## src/rtl/msb_pkg.sv

```systemverilog
// rtl/msb_pkg.sv - shared types and constants for the serial MSB scanner
package msb_pkg;

    localparam int BYTE_W = 8;

    typedef enum logic [1:0] {
        IDLE = 2'd0,
        SCAN = 2'd1,
        DONE = 2'd2
    } state_t;

    // One extra bit so the value WIDTH itself (top bit set) is representable.
    function automatic int pos_width(input int width);
        return $clog2(width) + 1;
    endfunction

endpackage

```

## src/rtl/msb_byte_enc.sv

```systemverilog
// rtl/msb_byte_enc.sv - combinational 1-based MSB encoder for one byte (0 = zero byte)
import msb_pkg::*;

module msb_byte_enc (
    input  logic [7:0] i_byte,
    output logic [3:0] o_pos
);

    always_comb begin
        o_pos = '0;
        for (int b = 0; b < BYTE_W; b++) begin
            if (i_byte[b]) begin
                o_pos = 4'(b + 1);
            end
        end
    end

endmodule

```

## src/rtl/msb_seq_scanner.sv

```systemverilog
// rtl/msb_seq_scanner.sv - byte-serial MSB finder, top byte first; MSB_CYCLE_CNT_EN adds out_cycles
import msb_pkg::*;

module msb_seq_scanner #(
    parameter int WIDTH  = 32,
    parameter int NBYTES = WIDTH / 8,
    parameter int POS_W  = pos_width(WIDTH)
) (
    input  logic             clk,
    input  logic             rst_n,
    input  logic             in_valid,
    output logic             in_ready,
    input  logic [WIDTH-1:0] input_num,
    output logic             out_valid,
    input  logic             out_ready,
`ifdef MSB_CYCLE_CNT_EN
    output logic [$clog2(NBYTES):0] out_cycles,
`endif
    output logic [POS_W-1:0] output_pos
);

    localparam int IDX_W = (NBYTES > 1) ? $clog2(NBYTES) : 1;

    state_t            r_state;
    logic [WIDTH-1:0]  r_word;
    logic [IDX_W-1:0]  r_idx;
    logic [POS_W-1:0]  r_pos;

    logic [BYTE_W-1:0] w_bytes [NBYTES];
    logic [BYTE_W-1:0] w_byte;
    logic [3:0]        w_enc;
    logic [POS_W-1:0]  w_pos;
    logic              w_stop;

    for (genvar g = 0; g < NBYTES; g++) begin : g_bytes
        assign w_bytes[g] = r_word[g*BYTE_W +: BYTE_W];
    end

    assign w_byte = w_bytes[r_idx];

    msb_byte_enc u_enc (
        .i_byte (w_byte),
        .o_pos  (w_enc)
    );

    // A zero byte at idx 0 yields w_pos = 0, which is exactly the all-zero result.
    assign w_pos  = POS_W'({r_idx, 3'b000}) + POS_W'(w_enc);
    assign w_stop = (w_enc != 4'd0) || (r_idx == '0);

    assign in_ready   = rst_n && (r_state == IDLE);
    assign out_valid  = (r_state == DONE);
    assign output_pos = r_pos;

    always_ff @(posedge clk) begin
        if (!rst_n) begin
            r_state <= IDLE;
            r_word  <= '0;
            r_idx   <= '0;
            r_pos   <= '0;
        end else begin
            case (r_state)
                IDLE: begin
                    if (in_valid) begin
                        r_word  <= input_num;
                        r_idx   <= IDX_W'(NBYTES - 1);
                        r_state <= SCAN;
                    end
                end
                SCAN: begin
                    if (w_stop) begin
                        r_pos   <= w_pos;
                        r_state <= DONE;
                    end else begin
                        r_idx <= r_idx - 1'b1;
                    end
                end
                DONE: begin
                    if (out_ready) begin
                        r_state <= IDLE;
                    end
                end
                default: r_state <= IDLE;
            endcase
        end
    end

`ifdef MSB_CYCLE_CNT_EN
    localparam int CNT_W = $clog2(NBYTES) + 1;

    logic [CNT_W-1:0] r_cycles;

    // Bytes examined = NBYTES - idx at the byte where the scan stopped.
    always_ff @(posedge clk) begin
        if (!rst_n) begin
            r_cycles <= '0;
        end else if (r_state == SCAN && w_stop) begin
            r_cycles <= CNT_W'(NBYTES) - CNT_W'(r_idx);
        end
    end

    assign out_cycles = r_cycles;
`endif

endmodule

```

## config.mk

```make
export PLATFORM = ihp-sg13g2
export DESIGN_NAME = msb_seq_scanner
export DESIGN_NICKNAME = d
export VERILOG_FILES = /design/src/rtl/msb_pkg.sv /design/src/rtl/msb_byte_enc.sv /design/src/rtl/msb_seq_scanner.sv
export SDC_FILE = /design/constraint.sdc
export NUM_CORES = 1
export LEC_CHECK = 0
export BUFFER_PORTS_ARGS = -buffer_cell sg13g2_buf_2
export CAP_MARGIN = 20
export CORE_MARGIN = 20
export CORE_UTILIZATION = 50
export CTS_BUF_LIST = sg13g2_buf_4 sg13g2_buf_8
export DETAILED_ROUTE_END_ITERATION = 6
export GPL_TIMING_DRIVEN = 0
export PLACE_DENSITY = 0.8
export SLEW_MARGIN = 20
export SYNTH_ARGS = -nofsm -noshare
export SYNTH_HDL_FRONTEND = slang
export SYNTH_SLANG_ARGS = --single-unit
```

## constraint.sdc

```tcl
create_clock -name clk -period 1.23 [get_ports clk]
set_input_delay 0.369 -clock clk [delete_from_list [all_inputs] [get_ports clk]]
set_output_delay 0.369 -clock clk [all_outputs]
set_load 0.02 [all_outputs]
```

==> results.py, run 1 <==
metrics = {
    "logic_synthesis": {
        "synth_cell_type_count": 26,
        "synth_xor_area_share_pct": 0,
        "yosys.area_share.simple_pct": 21.6,
        "synth_area_leaders": "dfrbpq_1 (51%), a21oi_1 (8.6%), mux4_1 (8.5%), nand3_1 (7.9%), nand2_1 (6.8%)",
        "synth.cell_area_sq_um": 4030,
        "synth_comb_area_leader": "simple AND/OR/NAND/NOR gates",
        "synth_area_per_cell_sq_um": 17.4,
        "yosysMostFrequentCell": "dfrbpq_1",
        "synth_top_area_share_pct": 51.1,
        "synthCells": 232,
        "synth_top_flop_cell": "dfrbpq_1",
        "synth_seq_cells": 42,
        "synth_compound_area_share_pct": 11.9,
        "ys_warn_count": 1,
        "yosysTopAreaCell": "dfrbpq_1",
        "synth.top_cells.by_count": "dfrbpq_1 (42), a21oi_1 (38), nand2_1 (38)",
        "synth.area.mux_share_pct": 9.87,
        "ys_seq_area_share_pct": 51.1,
    },
    "power_and_ir_drop": {
        "ir_drop_mv": 6.19,
        "total_power_w": 0.00336,
        "combPwrFrac_pct": 21.9,
        "p_per_area_nw_per_um2": 624,
        "p_int_w": 0.00265,
        "switching_power_w": 0.000709,
        "power.leakage_nw": 174,
        "p_sw_share_pct": 21.1,
        "power_frac_clock_pct": 17.8,
        "p_seq_share_pct": 60.3,
    },
    "min_path": {
        "hold_class": "flop to flop",
        "hp-start": "r_word[13]$_SDFFE_PN0P_",
    },
    "run": {
        "cap_violations": 0,
    },
    "setup_path": {
        "crit_type": "flop to flop",
        "crit_family": "multiplexers",
        "slowest_stage": "mux4_1",
        "cp.buffers_inverters": 2,
        "cp.arrival_ns": 1.50,
        "cp-start-kind": "flop",
        "path_cells": "buf_16, mux4_1, nor4_2, nand3_1, o21ai_1, buf_2, mux2_1",
        "crit_start": "r_idx[0]$_SDFFE_PN0P_",
        "crit_required_ns": 1.34,
        "r2r_start": "r_idx[0]$_SDFFE_PN0P_",
        "max_stage_delay_ns": 0.25,
        "cp_max_fo": 8,
        "endpoint_kind": "flop",
    },
    "clock_network": {
        "h-tree-depth": 3,
        "clkTransAtPathRegs_ns": 0.05,
        "hold_buffers": 0,
        "root_buffer": "buf_4",
        "clkLatencyLatePin_ns": 0.23,
        "cts_buffers": 9,
        "clock-sinks": 42,
        "cts_tree": "done",
        "cts_buffer_depth": 2,
    },
    "die": {
        "start_util_pct": 51.9,
        "n_tap_cell": 0,
        "core_sq_um": 7760,
        "pin_count": 44,
        "rows": 23,
        "die_h_um": 130,
        "die_x_um": 130,
        "die_area_sq_um": 16800,
    },
    "cells_and_area": {
        "n_antenna_cell": 0,
        "drive_above_1_share_pct": 20.0,
        "fillers": 393,
        "nets": 412,
        "area_delta_synth_final_pct": 33.6,
    },
    "route": {
        "drt_iter0_drc": 164,
        "drtPass1Iterations": 4,
        "wire_per_inst_um": 24.1,
        "metal4_length_um": 621,
        "drc": 0,
        "ant_nets": 0,
        "wl_metal3_um": 3360,
        "wl_metal2_um": 5160,
        "via_per_inst": 5.68,
        "drt-total-wl_um": 9140,
        "via_count": 2157,
    },
    "status": {
        "status": "finished, violations left",
        "violations": "negative setup slack",
    },
    "sta": {
        "post-route-period-util_pct": 113,
        "holdWs_ns": 0.301,
        "setup_tns_ns": -1.12,
        "max_slew_margin_pct": 92.3,
        "drv_slew": 0,
        "rsz0062_at_grt": "true",
        "finalCriticalPeriod_ns": 1.39,
        "timing.fmax_mhz": 721,
        "finClkSkew_ns": 0.00750,
        "fanout_violations": 0,
        "fin_ws_ns": -0.158,
        "setup_viol": 10,
        "worst_pin_slew_ns": 0.192,
        "hold_viol": 0,
    },
    "grt": {
        "grt_pass1_vias": 2177,
        "antenna_found_initial": 0,
        "overflow": 0,
        "grt_max_degree": 9,
        "track_usage_pct": 7.47,
        "grt_pass1_wl_um": 14100,
    },
    "placement": {
        "routabilityCongestion": 0.503,
        "port_buffers": 41,
        "dp_hpwl_um": 6920,
    },
}
[cell families (layout without fill, tap and decap cells)]
logic type,after synthesis,count (layout)
other,1,42
and+or+nand+nor,101,101
muxes,12,12
AOI/OAI and AO/OA,51,51
DFF,42,42
buffers and inverters,25,132
[final timing paths]
path,end,slack (ns),depth (start not counted)
max,output_pos[3]$_SDFFE_PN0P_,-0.16,7
min,r_word[13]$_SDFFE_PN0P_,0.30,2
max reg2reg,output_pos[3]$_SDFFE_PN0P_,-0.16,7
min reg2reg,r_word[13]$_SDFFE_PN0P_,0.30,2
[worst register-to-register path, stage by stage (launching register included)]
cell,delay [ns]
dfrbpq_2,0.21
buf_16,0.09
mux4_1,0.25
nor4_2,0.19
nand3_1,0.15
o21ai_1,0.12
buf_2,0.12
mux2_1,0.16
[registers in the layout, indices dropped and copies added (netlist names)]
| register | cells |
|---|---|
| output_pos | 6 |
| r_word | 32 |
| r_idx | 2 |
| r_state | 2 |
[placed cells by master (no fill, tap or decap), drive strengths merged]
master / n
buf: 119
tiehi: 42
dfrbpq: 42
nand2: 38
a21oi: 38
nand3: 35
inv: 13
o21ai: 10
mux4: 9
nand2b: 5
nor2b: 4
and2: 4
nor2: 4
mux2: 3
nor3: 3
a221oi: 2
nand4: 2
or2: 2
nor4: 1
a21o: 1
and3: 1
and4: 1
or4: 1
[layout make-up]
type | instances | area [sq um] | area share [%]
Sequential cell | 42 | 2060 | 38.4
Multi-Input combinational cell | 164 | 1790 | 33.2
Timing Repair Buffer | 92 | 820 | 15.2
Tie cell | 42 | 305 | 5.67
Buffer | 18 | 203 | 3.78
Clock buffer | 9 | 131 | 2.43
Inverter | 7 | 38.1 | 0.708
Clock inverter | 6 | 32.7 | 0.607
[power groups by stage]
stage	logic (W)	clock network (W)	registers (W)
2_1_floorplan	0.000389	0	0.00204
3_3_place_gp	0.000514	0	0.00204
3_5_place_dp	0.000552	0	0.00205
4_1_cts	0.000691	0.000614	0.00202
5_1_grt	0.000788	0.000657	0.00203
6_report	0.000734	0.000598	0.00202
[through the flow]
| step | std cells | area [sq um] | setup slack (ns) | util (%) |
|---|---|---|---|---|
| CTS | 377 | 5340 | -0.109 | 68.8 |
| detailed placement | 330 | 4810 | -0.475 | 62.0 |
| global placement | 314 | 4700 | -0.262 | 60.5 |
| global route | 380 | 5380 | -0.216 | 69.3 |
| floorplan | 273 | 4330 | -0.0956 | - |
| finish | 380 | 5380 | -0.158 | 69.3 |
[per-layer routing]
metal	vias to the layer above	track usage (%)	part of all wire (%)
Metal5	-	0	0
Metal1	1116	-	-
Metal4	0	0.471	6.8
Metal3	92	9.65	37
Metal2	949	21.4	56
[timing repair]
item,4_1_cts,5_1_grt
setup endpoints to repair,37,38
pin swaps,13,4
setup buffers,35,4
resized for setup,25,7
Power figures use the tool's default switching activity.
==> run 2, diff against run 1 <==
- ABC_AREA: default -> 1
- HOLD_SLACK_MARGIN: default -> 0.06
==> results.py, run 2 <==
metrics = {
    "status": {
        "status": "finished, violations left",
        "violations": "negative setup slack",
    },
    "logic_synthesis": {
        "synthCells": 270,
        "synth_top_area_share_pct": 51.7,
        "synth_top_flop_cell": "dfrbpq_1",
        "yosysTopAreaCell": "dfrbpq_1",
        "synth_cell_type_count": 23,
        "synth_seq_cells": 42,
        "synth.top_cells.by_count": "a21oi_1 (47), nand2_1 (44), dfrbpq_1 (42)",
        "synth_area_per_cell_sq_um": 14.8,
        "ys_warn_count": 1,
        "synth.cell_area_sq_um": 3980,
        "synth_area_leaders": "dfrbpq_1 (52%), a21oi_1 (11%), o21ai_1 (9.1%), nand2_1 (8.0%), inv_1 (5.3%)",
        "ys_seq_area_share_pct": 51.7,
        "yosysMostFrequentCell": "a21oi_1",
    },
    "sta": {
        "setup_viol": 10,
        "drv_slew": 0,
        "finClkSkew_ns": 0.00585,
        "timing.fmax_mhz": 646,
        "worst_pin_slew_ns": 0.231,
        "rsz0062_at_grt": "true",
        "hold_viol": 0,
        "fanout_violations": 0,
        "finalCriticalPeriod_ns": 1.55,
        "fin_ws_ns": -0.317,
        "post-route-period-util_pct": 126,
        "max_slew_margin_pct": 90.8,
    },
    "setup_path": {
        "cp.arrival_ns": 1.65,
        "crit_type": "flop to flop",
        "crit_required_ns": 1.34,
        "max_stage_delay_ns": 0.22,
        "crit_family": "simple AND/OR/NAND/NOR gates",
        "ff2ff_path_depth": 14,
        "cp.buffers_inverters": 4,
        "r2r_start": "r_idx[0]$_SDFFE_PN0P_",
        "path_cells": "buf_16, buf_16, buf_16, o21ai_1, a21oi_2, and2_2, nand2_2, nand2_2, nor3_2, buf_1, nand2_2, nand2_2, nand2_2, a21oi_2",
        "critical_path_depth": 14,
        "r2r_end": "output_pos[2]$_SDFFE_PN0P_",
        "endpoint_kind": "flop",
        "crit_start": "r_idx[0]$_SDFFE_PN0P_",
        "cp_max_fo": 8,
        "reg2reg_slack_ns": -0.32,
        "crit_path_end": "output_pos[2]$_SDFFE_PN0P_",
        "cpMostUsedCell": "nand2_2",
        "slowest_stage": "dfrbpq_2",
        "cp-start-kind": "flop",
    },
    "route": {
        "via_count": 2114,
        "drt-total-wl_um": 8900,
        "via_per_inst": 5.30,
        "drtPass1Iterations": 4,
        "wire_per_inst_um": 22.3,
        "drc": 0,
        "drt_iter0_drc": 94,
        "ant_nets": 0,
    },
    "grt": {
        "grt_pass1_wl_um": 13600,
        "overflow": 0,
        "grt_max_degree": 9,
        "grt_pass1_vias": 2172,
        "track_usage_pct": 7.55,
        "antenna_found_initial": 0,
    },
    "run": {
        "cap_violations": 0,
    },
    "power_and_ir_drop": {
        "p_per_area_nw_per_um2": 608,
        "power.leakage_nw": 161,
        "ir_drop_mv": 4.64,
    },
    "die": {
        "rows": 22,
        "core_sq_um": 7380,
        "pin_count": 44,
        "die_h_um": 129,
        "die_x_um": 129,
        "n_tap_cell": 0,
        "die_area_sq_um": 16700,
        "start_util_pct": 53.9,
    },
    "clock_network": {
        "clkLatencyLatePin_ns": 0.23,
        "cts_tree": "done",
        "h-tree-depth": 3,
        "cts_buffers": 9,
        "clock-sinks": 42,
        "clkTransAtPathRegs_ns": 0.05,
        "hold_buffers": 0,
        "root_buffer": "buf_4",
        "cts_buffer_depth": 2,
    },
    "cells_and_area": {
        "layout_common_cells": "buf_2 (51), inv_1 (44), tiehi (42)",
        "final_util_pct": 71.7,
        "n_antenna_cell": 0,
        "drive_above_1_share_pct": 27.6,
        "regMostFlops": "r_word",
        "area_delta_synth_final_pct": 33.0,
        "nets": 431,
        "largest_reg_flops": 32,
        "fin_area_sq_um": 5300,
        "layout_commonest_cell": "buf_2",
        "instances_no_fill": 399,
    },
    "min_path": {
        "hold_class": "input pin to flop",
    },
    "placement": {
        "port_buffers": 42,
        "placed_area_sq_um": 4790,
        "routabilityCongestion": 0.498,
        "placed_cells": 369,
        "dp_hpwl_um": 6470,
    },
}
run 2: cell types whose count changed in the layout (fill, tap and decap cells not counted), moves of 4 or more:
cell | before | now
o21ai_1 | 10 | 40
nand2b_1 | 5 | 1
nand3_1 | 35 | 12
mux4_1 | 9 | 0
buf_2 | 45 | 51
inv_1 | 13 | 44
nand2_2 | 1 | 22
nor2_1 | 2 | 8
buf_1 | 57 | 29
nand2_1 | 37 | 25
a21oi_2 | 4 | 8
a21oi_1 | 34 | 39
run 2: worst min path at each step:
stage	startpoint	to	slack [ns]	cells after the start
floorplan	r_word[24]$_SDFFE_PN0P_	r_word[24]$_SDFFE_PN0P_	0.27	2
global placement	r_word[3]$_SDFFE_PN0P_	r_word[3]$_SDFFE_PN0P_	0.28	2
detailed placement	r_word[16]$_SDFFE_PN0P_	r_word[16]$_SDFFE_PN0P_	0.28	2
CTS	input_num[20]	r_word[20]$_SDFFE_PN0P_	0.29	3
global route	input_num[17]	r_word[17]$_SDFFE_PN0P_	0.28	3
finish	input_num[20]	r_word[20]$_SDFFE_PN0P_	0.29	3
run 2: kinds of logic (layout without fill, tap and decap cells):
group | count (synthesis) | in the layout | share of synthesized area (%)
compound gates | 90 | 90 | 20.6
simple gates | 80 | 80 | 16.4
buf+inv | 56 | 144 | 10.8
flops | 42 | 42 | 51.7
other cells | 1 | 42 | 0.182
xor+xnor | 1 | 1 | 0.364
run 2: layout make-up:
| class | instances | area (sq um) |
|---|---|---|
| Clock buffer | 9 | 131 |
| Buffer | 15 | 176 |
| Inverter | 40 | 225 |
| Sequential cell | 42 | 2060 |
| Timing Repair Buffer | 74 | 748 |
| Multi-Input combinational cell | 171 | 1620 |
| Fill cell | 364 | 2090 |
| Tie cell | 42 | 305 |
| Clock inverter | 6 | 32.7 |
run 2: metrics by stage:
stage | hold WS, ns | setup WS (ns) | TNS (ns) | total power (W)
floorplan | 0.269 | -0.0167 | -0.0333 | 0.00235
global placement | 0.282 | -0.235 | -3.91 | 0.00248
detailed placement | 0.284 | -0.689 | -11.19 | 0.00252
CTS | 0.286 | -0.237 | -2.20 | 0.00319
global route | 0.277 | -0.409 | -3.74 | 0.00334
finish | 0.293 | -0.317 | -2.91 | 0.00322
run 2: worst min-delay path: cells and delay by family:
family / cells / cell delay (ns)
compound gates: 1 / 0.04
buf+inv: 2 / 0.09
run 2: what timing repair did:
item                       in CTS  in global routing
resized for setup              42                 16
setup endpoints to repair      25                 19
setup buffers                  19                  4
pin swaps                      10                 11
run 2: report_power, final:
part,internal [W],switching (W)
combinational,0.000254,0.000337
sequential,0.00199,0.0000379
clock,0.000284,0.000323
run 2: per-layer routing:
metal / GRT usage (%) / vias up / wire, um
Metal4: 0.257 / 0 / 556
Metal3: 11.9 / 73 / 3860
Metal2: 18.9 / 921 / 4480
Metal1: - / 1120 / -
Metal5: 0 / - / 0
==> run 3, diff against run 2 <==
- SYNTH_HIERARCHICAL: default -> 1
==> results.py, run 3 <==
metrics = {
    "status": {
        "status": "finished, violations left",
        "violations": "negative setup slack",
    },
    "placement": {
        "port_buffers": 42,
        "placed_area_sq_um": 4900,
        "routabilityCongestion": 0.498,
        "dp_hpwl_um": 6190,
        "placed_cells": 373,
    },
    "sta": {
        "fin_ws_ns": -0.397,
        "worst_pin_slew_ns": 0.229,
        "max_slew_margin_pct": 90.9,
        "timing.fmax_mhz": 615,
        "finClkSkew_ns": 0.00437,
        "fanout_violations": 0,
        "drv_slew": 0,
        "hold_viol": 0,
        "finalCriticalPeriod_ns": 1.63,
        "post-route-period-util_pct": 132,
        "setup_viol": 10,
        "rsz0062_at_grt": "true",
    },
    "route": {
        "drt_iter0_drc": 85,
        "metal4_length_um": 317,
        "wire_per_inst_um": 20.9,
        "drc": 0,
        "highest-signal-layer": "Metal4",
        "drt-total-wl_um": 8580,
        "ant_nets": 0,
        "wl_metal2_um": 4850,
        "via_per_inst": 5.27,
        "drtPass1Iterations": 4,
        "via_count": 2168,
        "wl_metal3_um": 3410,
    },
    "grt": {
        "track_usage_pct": 6.98,
        "grt_max_degree": 9,
        "overflow": 0,
        "grt_pass1_vias": 2091,
        "grt_pass1_wl_um": 12600,
        "antenna_found_initial": 0,
    },
    "clock_network": {
        "cts_buffer_depth": 2,
        "cts_tree": "done",
        "cts_buffers": 9,
        "root_buffer": "buf_4",
        "clkTransAtPathRegs_ns": 0.05,
        "clock-sinks": 42,
        "hold_buffers": 0,
        "h-tree-depth": 3,
        "clkLatencyLatePin_ns": 0.23,
    },
    "logic_synthesis": {
        "synth_area_leaders": "dfrbpq_1 (52%), a21oi_1 (13%), o21ai_1 (8.4%), nand2_1 (6.4%), inv_1 (5.9%)",
        "synth_top_area_share_pct": 51.7,
        "yosysTopAreaCell": "dfrbpq_1",
        "ys_warn_count": 4,
        "yosysMostFrequentCell": "a21oi_1",
        "synth.top_cells.by_count": "a21oi_1 (57), inv_1 (43), dfrbpq_1 (42)",
        "synthCells": 274,
        "synth_cell_type_count": 23,
        "synth.cell_area_sq_um": 3980,
        "synth_top_flop_cell": "dfrbpq_1",
        "ys_seq_area_share_pct": 51.7,
        "synth_seq_cells": 42,
        "synth_area_per_cell_sq_um": 14.5,
    },
    "cells_and_area": {
        "largest_reg_flops": 32,
        "layout_common_cells": "buf_2 (56), a21oi_1 (48), inv_1 (46)",
        "nets": 443,
        "layout_commonest_cell": "buf_2",
        "instances_no_fill": 411,
        "fin_area_sq_um": 5520,
        "drive_above_1_share_pct": 30.4,
        "fillers": 351,
        "regMostFlops": "r_word",
        "n_antenna_cell": 0,
        "final_util_pct": 74.8,
        "area_delta_synth_final_pct": 38.6,
    },
    "die": {
        "die_h_um": 129,
        "die_area_sq_um": 16700,
        "core_sq_um": 7380,
        "n_tap_cell": 0,
        "start_util_pct": 53.9,
        "pin_count": 44,
        "die_x_um": 129,
        "rows": 22,
    },
    "setup_path": {
        "crit_family": "simple AND/OR/NAND/NOR gates",
        "cp-start-kind": "flop",
        "endpoint_kind": "flop",
        "cp.arrival_ns": 1.74,
        "ff2ff_path_depth": 17,
        "r2r_start": "r_idx[0]$_SDFFE_PN0P_",
        "slowest_stage": "dfrbpq_2",
        "crit_required_ns": 1.34,
        "cp.buffers_inverters": 6,
        "crit_type": "flop to flop",
        "cp_max_fo": 7,
        "path_cells": "buf_8, buf_16, buf_16, a21oi_2, a22oi_1, buf_1, buf_1, nor2_1, nor2b_2, nor2_2, inv_2, nand2_2, nor2_2, nand3_1, nand3_1, nand2_1, nor2b_1",
        "max_stage_delay_ns": 0.19,
        "r2r_end": "r_idx[1]$_SDFFE_PN0P_",
        "reg2reg_slack_ns": -0.40,
    },
    "power_and_ir_drop": {
        "power.leakage_nw": 152,
        "total_power_w": 0.00340,
        "p_per_area_nw_per_um2": 615,
        "ir_drop_mv": 3.90,
    },
    "min_path": {
        "hold_class": "input pin to flop",
        "hp-start": "rst_n",
        "holdPathStages": 3,
        "whs_endpoint": "r_word[0]$_SDFFE_PN0P_",
    },
    "run": {
        "cap_violations": 0,
    },
}
run 3: changes by cell type after synthesis, sizes merged, moves of 2 or more:
cell,change
a21oi,+10
nand3,-10
nor2,+10
nand2,-9
a22oi,+4
inv,+4
and2,-3
o21ai,-3
nor2b,+2
nor3,-2
run 3: metrics by stage:
stage / setup TNS (ns) / hold WS (ns) / setup WS, ns
CTS: -2.46 / 0.284 / -0.269
detailed placement: -7.22 / 0.283 / -0.435
finish: -3.56 / 0.294 / -0.397
floorplan: -0.313 / 0.265 / -0.0642
global placement: -1.98 / 0.278 / -0.228
global route: -4.40 / 0.272 / -0.522
run 3: how the worst max path moves through the flow:
stage,cells after the start,to,from
finish,17,r_idx[1]$_SDFFE_PN0P_,r_idx[0]$_SDFFE_PN0P_
floorplan,16,r_idx[1]$_SDFFE_PN0P_,r_idx[0]$_SDFFE_PN0P_
CTS,16,output_pos[4]$_SDFFE_PN0P_,r_idx[0]$_SDFFE_PN0P_
global placement,14,output_pos[1]$_SDFFE_PN0P_,r_idx[1]$_SDFFE_PN0P_
global route,16,r_idx[1]$_SDFFE_PN0P_,r_idx[0]$_SDFFE_PN0P_
detailed placement,18,r_idx[1]$_SDFFE_PN0P_,r_idx[0]$_SDFFE_PN0P_
run 3: cell families after synthesis:
group                  count (synthesis)  synth area share [%]
AO/OA/AOI/OAI                        101                  23.3
AND/OR/NAND/NOR                       67                  13.5
buffers and inverters                 61                  10.6
flip-flops                            42                  51.7
XOR/XNOR                               2                 0.729
other                                  1                 0.182
run 3: layer usage:
metal | GRT usage (%) | up-vias
Metal1 | - | 1149
Metal2 | 18.4 | 959
Metal3 | 10.4 | 60
Metal4 | 0.0856 | 0
Metal5 | 0 | -
run 3: worst register-to-register path, stage by stage, from the launching register on:
cell	delay, ns
dfrbpq_2	0.19
buf_8	0.09
buf_16	0.08
buf_16	0.07
a21oi_2	0.06
a22oi_1	0.11
buf_1	0.10
buf_1	0.07
nor2_1	0.05
nor2b_2	0.12
nor2_2	0.05
inv_2	0.04
nand2_2	0.04
nor2_2	0.05
nand3_1	0.15
nand3_1	0.09
nand2_1	0.07
nor2b_1	0.07
run 3: power by group:
part           switching (W)  internal, W
clock network       0.000324     0.000284
logic               0.000396     0.000339
registers          0.0000522      0.00200
total               0.000772      0.00262
run 3: timing repair:
action / CTS / global route
endpoints found under the setup margin: 35 / 21
pin swaps: 6 / 16
gates resized for setup: 27 / 29
setup buffers: 10 / 14
gates cloned: 0 / 0
run 3: layout make-up:
class / count / area, sq um / share of cell area [%]
flip-flops and latches: 42 / 2060 / 37.3
repair buffers: 81 / 809 / 14.7
inverters: 44 / 261 / 4.73
tie cells: 42 / 305 / 5.52
clock buffers: 9 / 131 / 2.37
plain buffers: 17 / 292 / 5.29
multi-input cells: 170 / 1630 / 29.5
clock inverters: 6 / 32.7 / 0.592
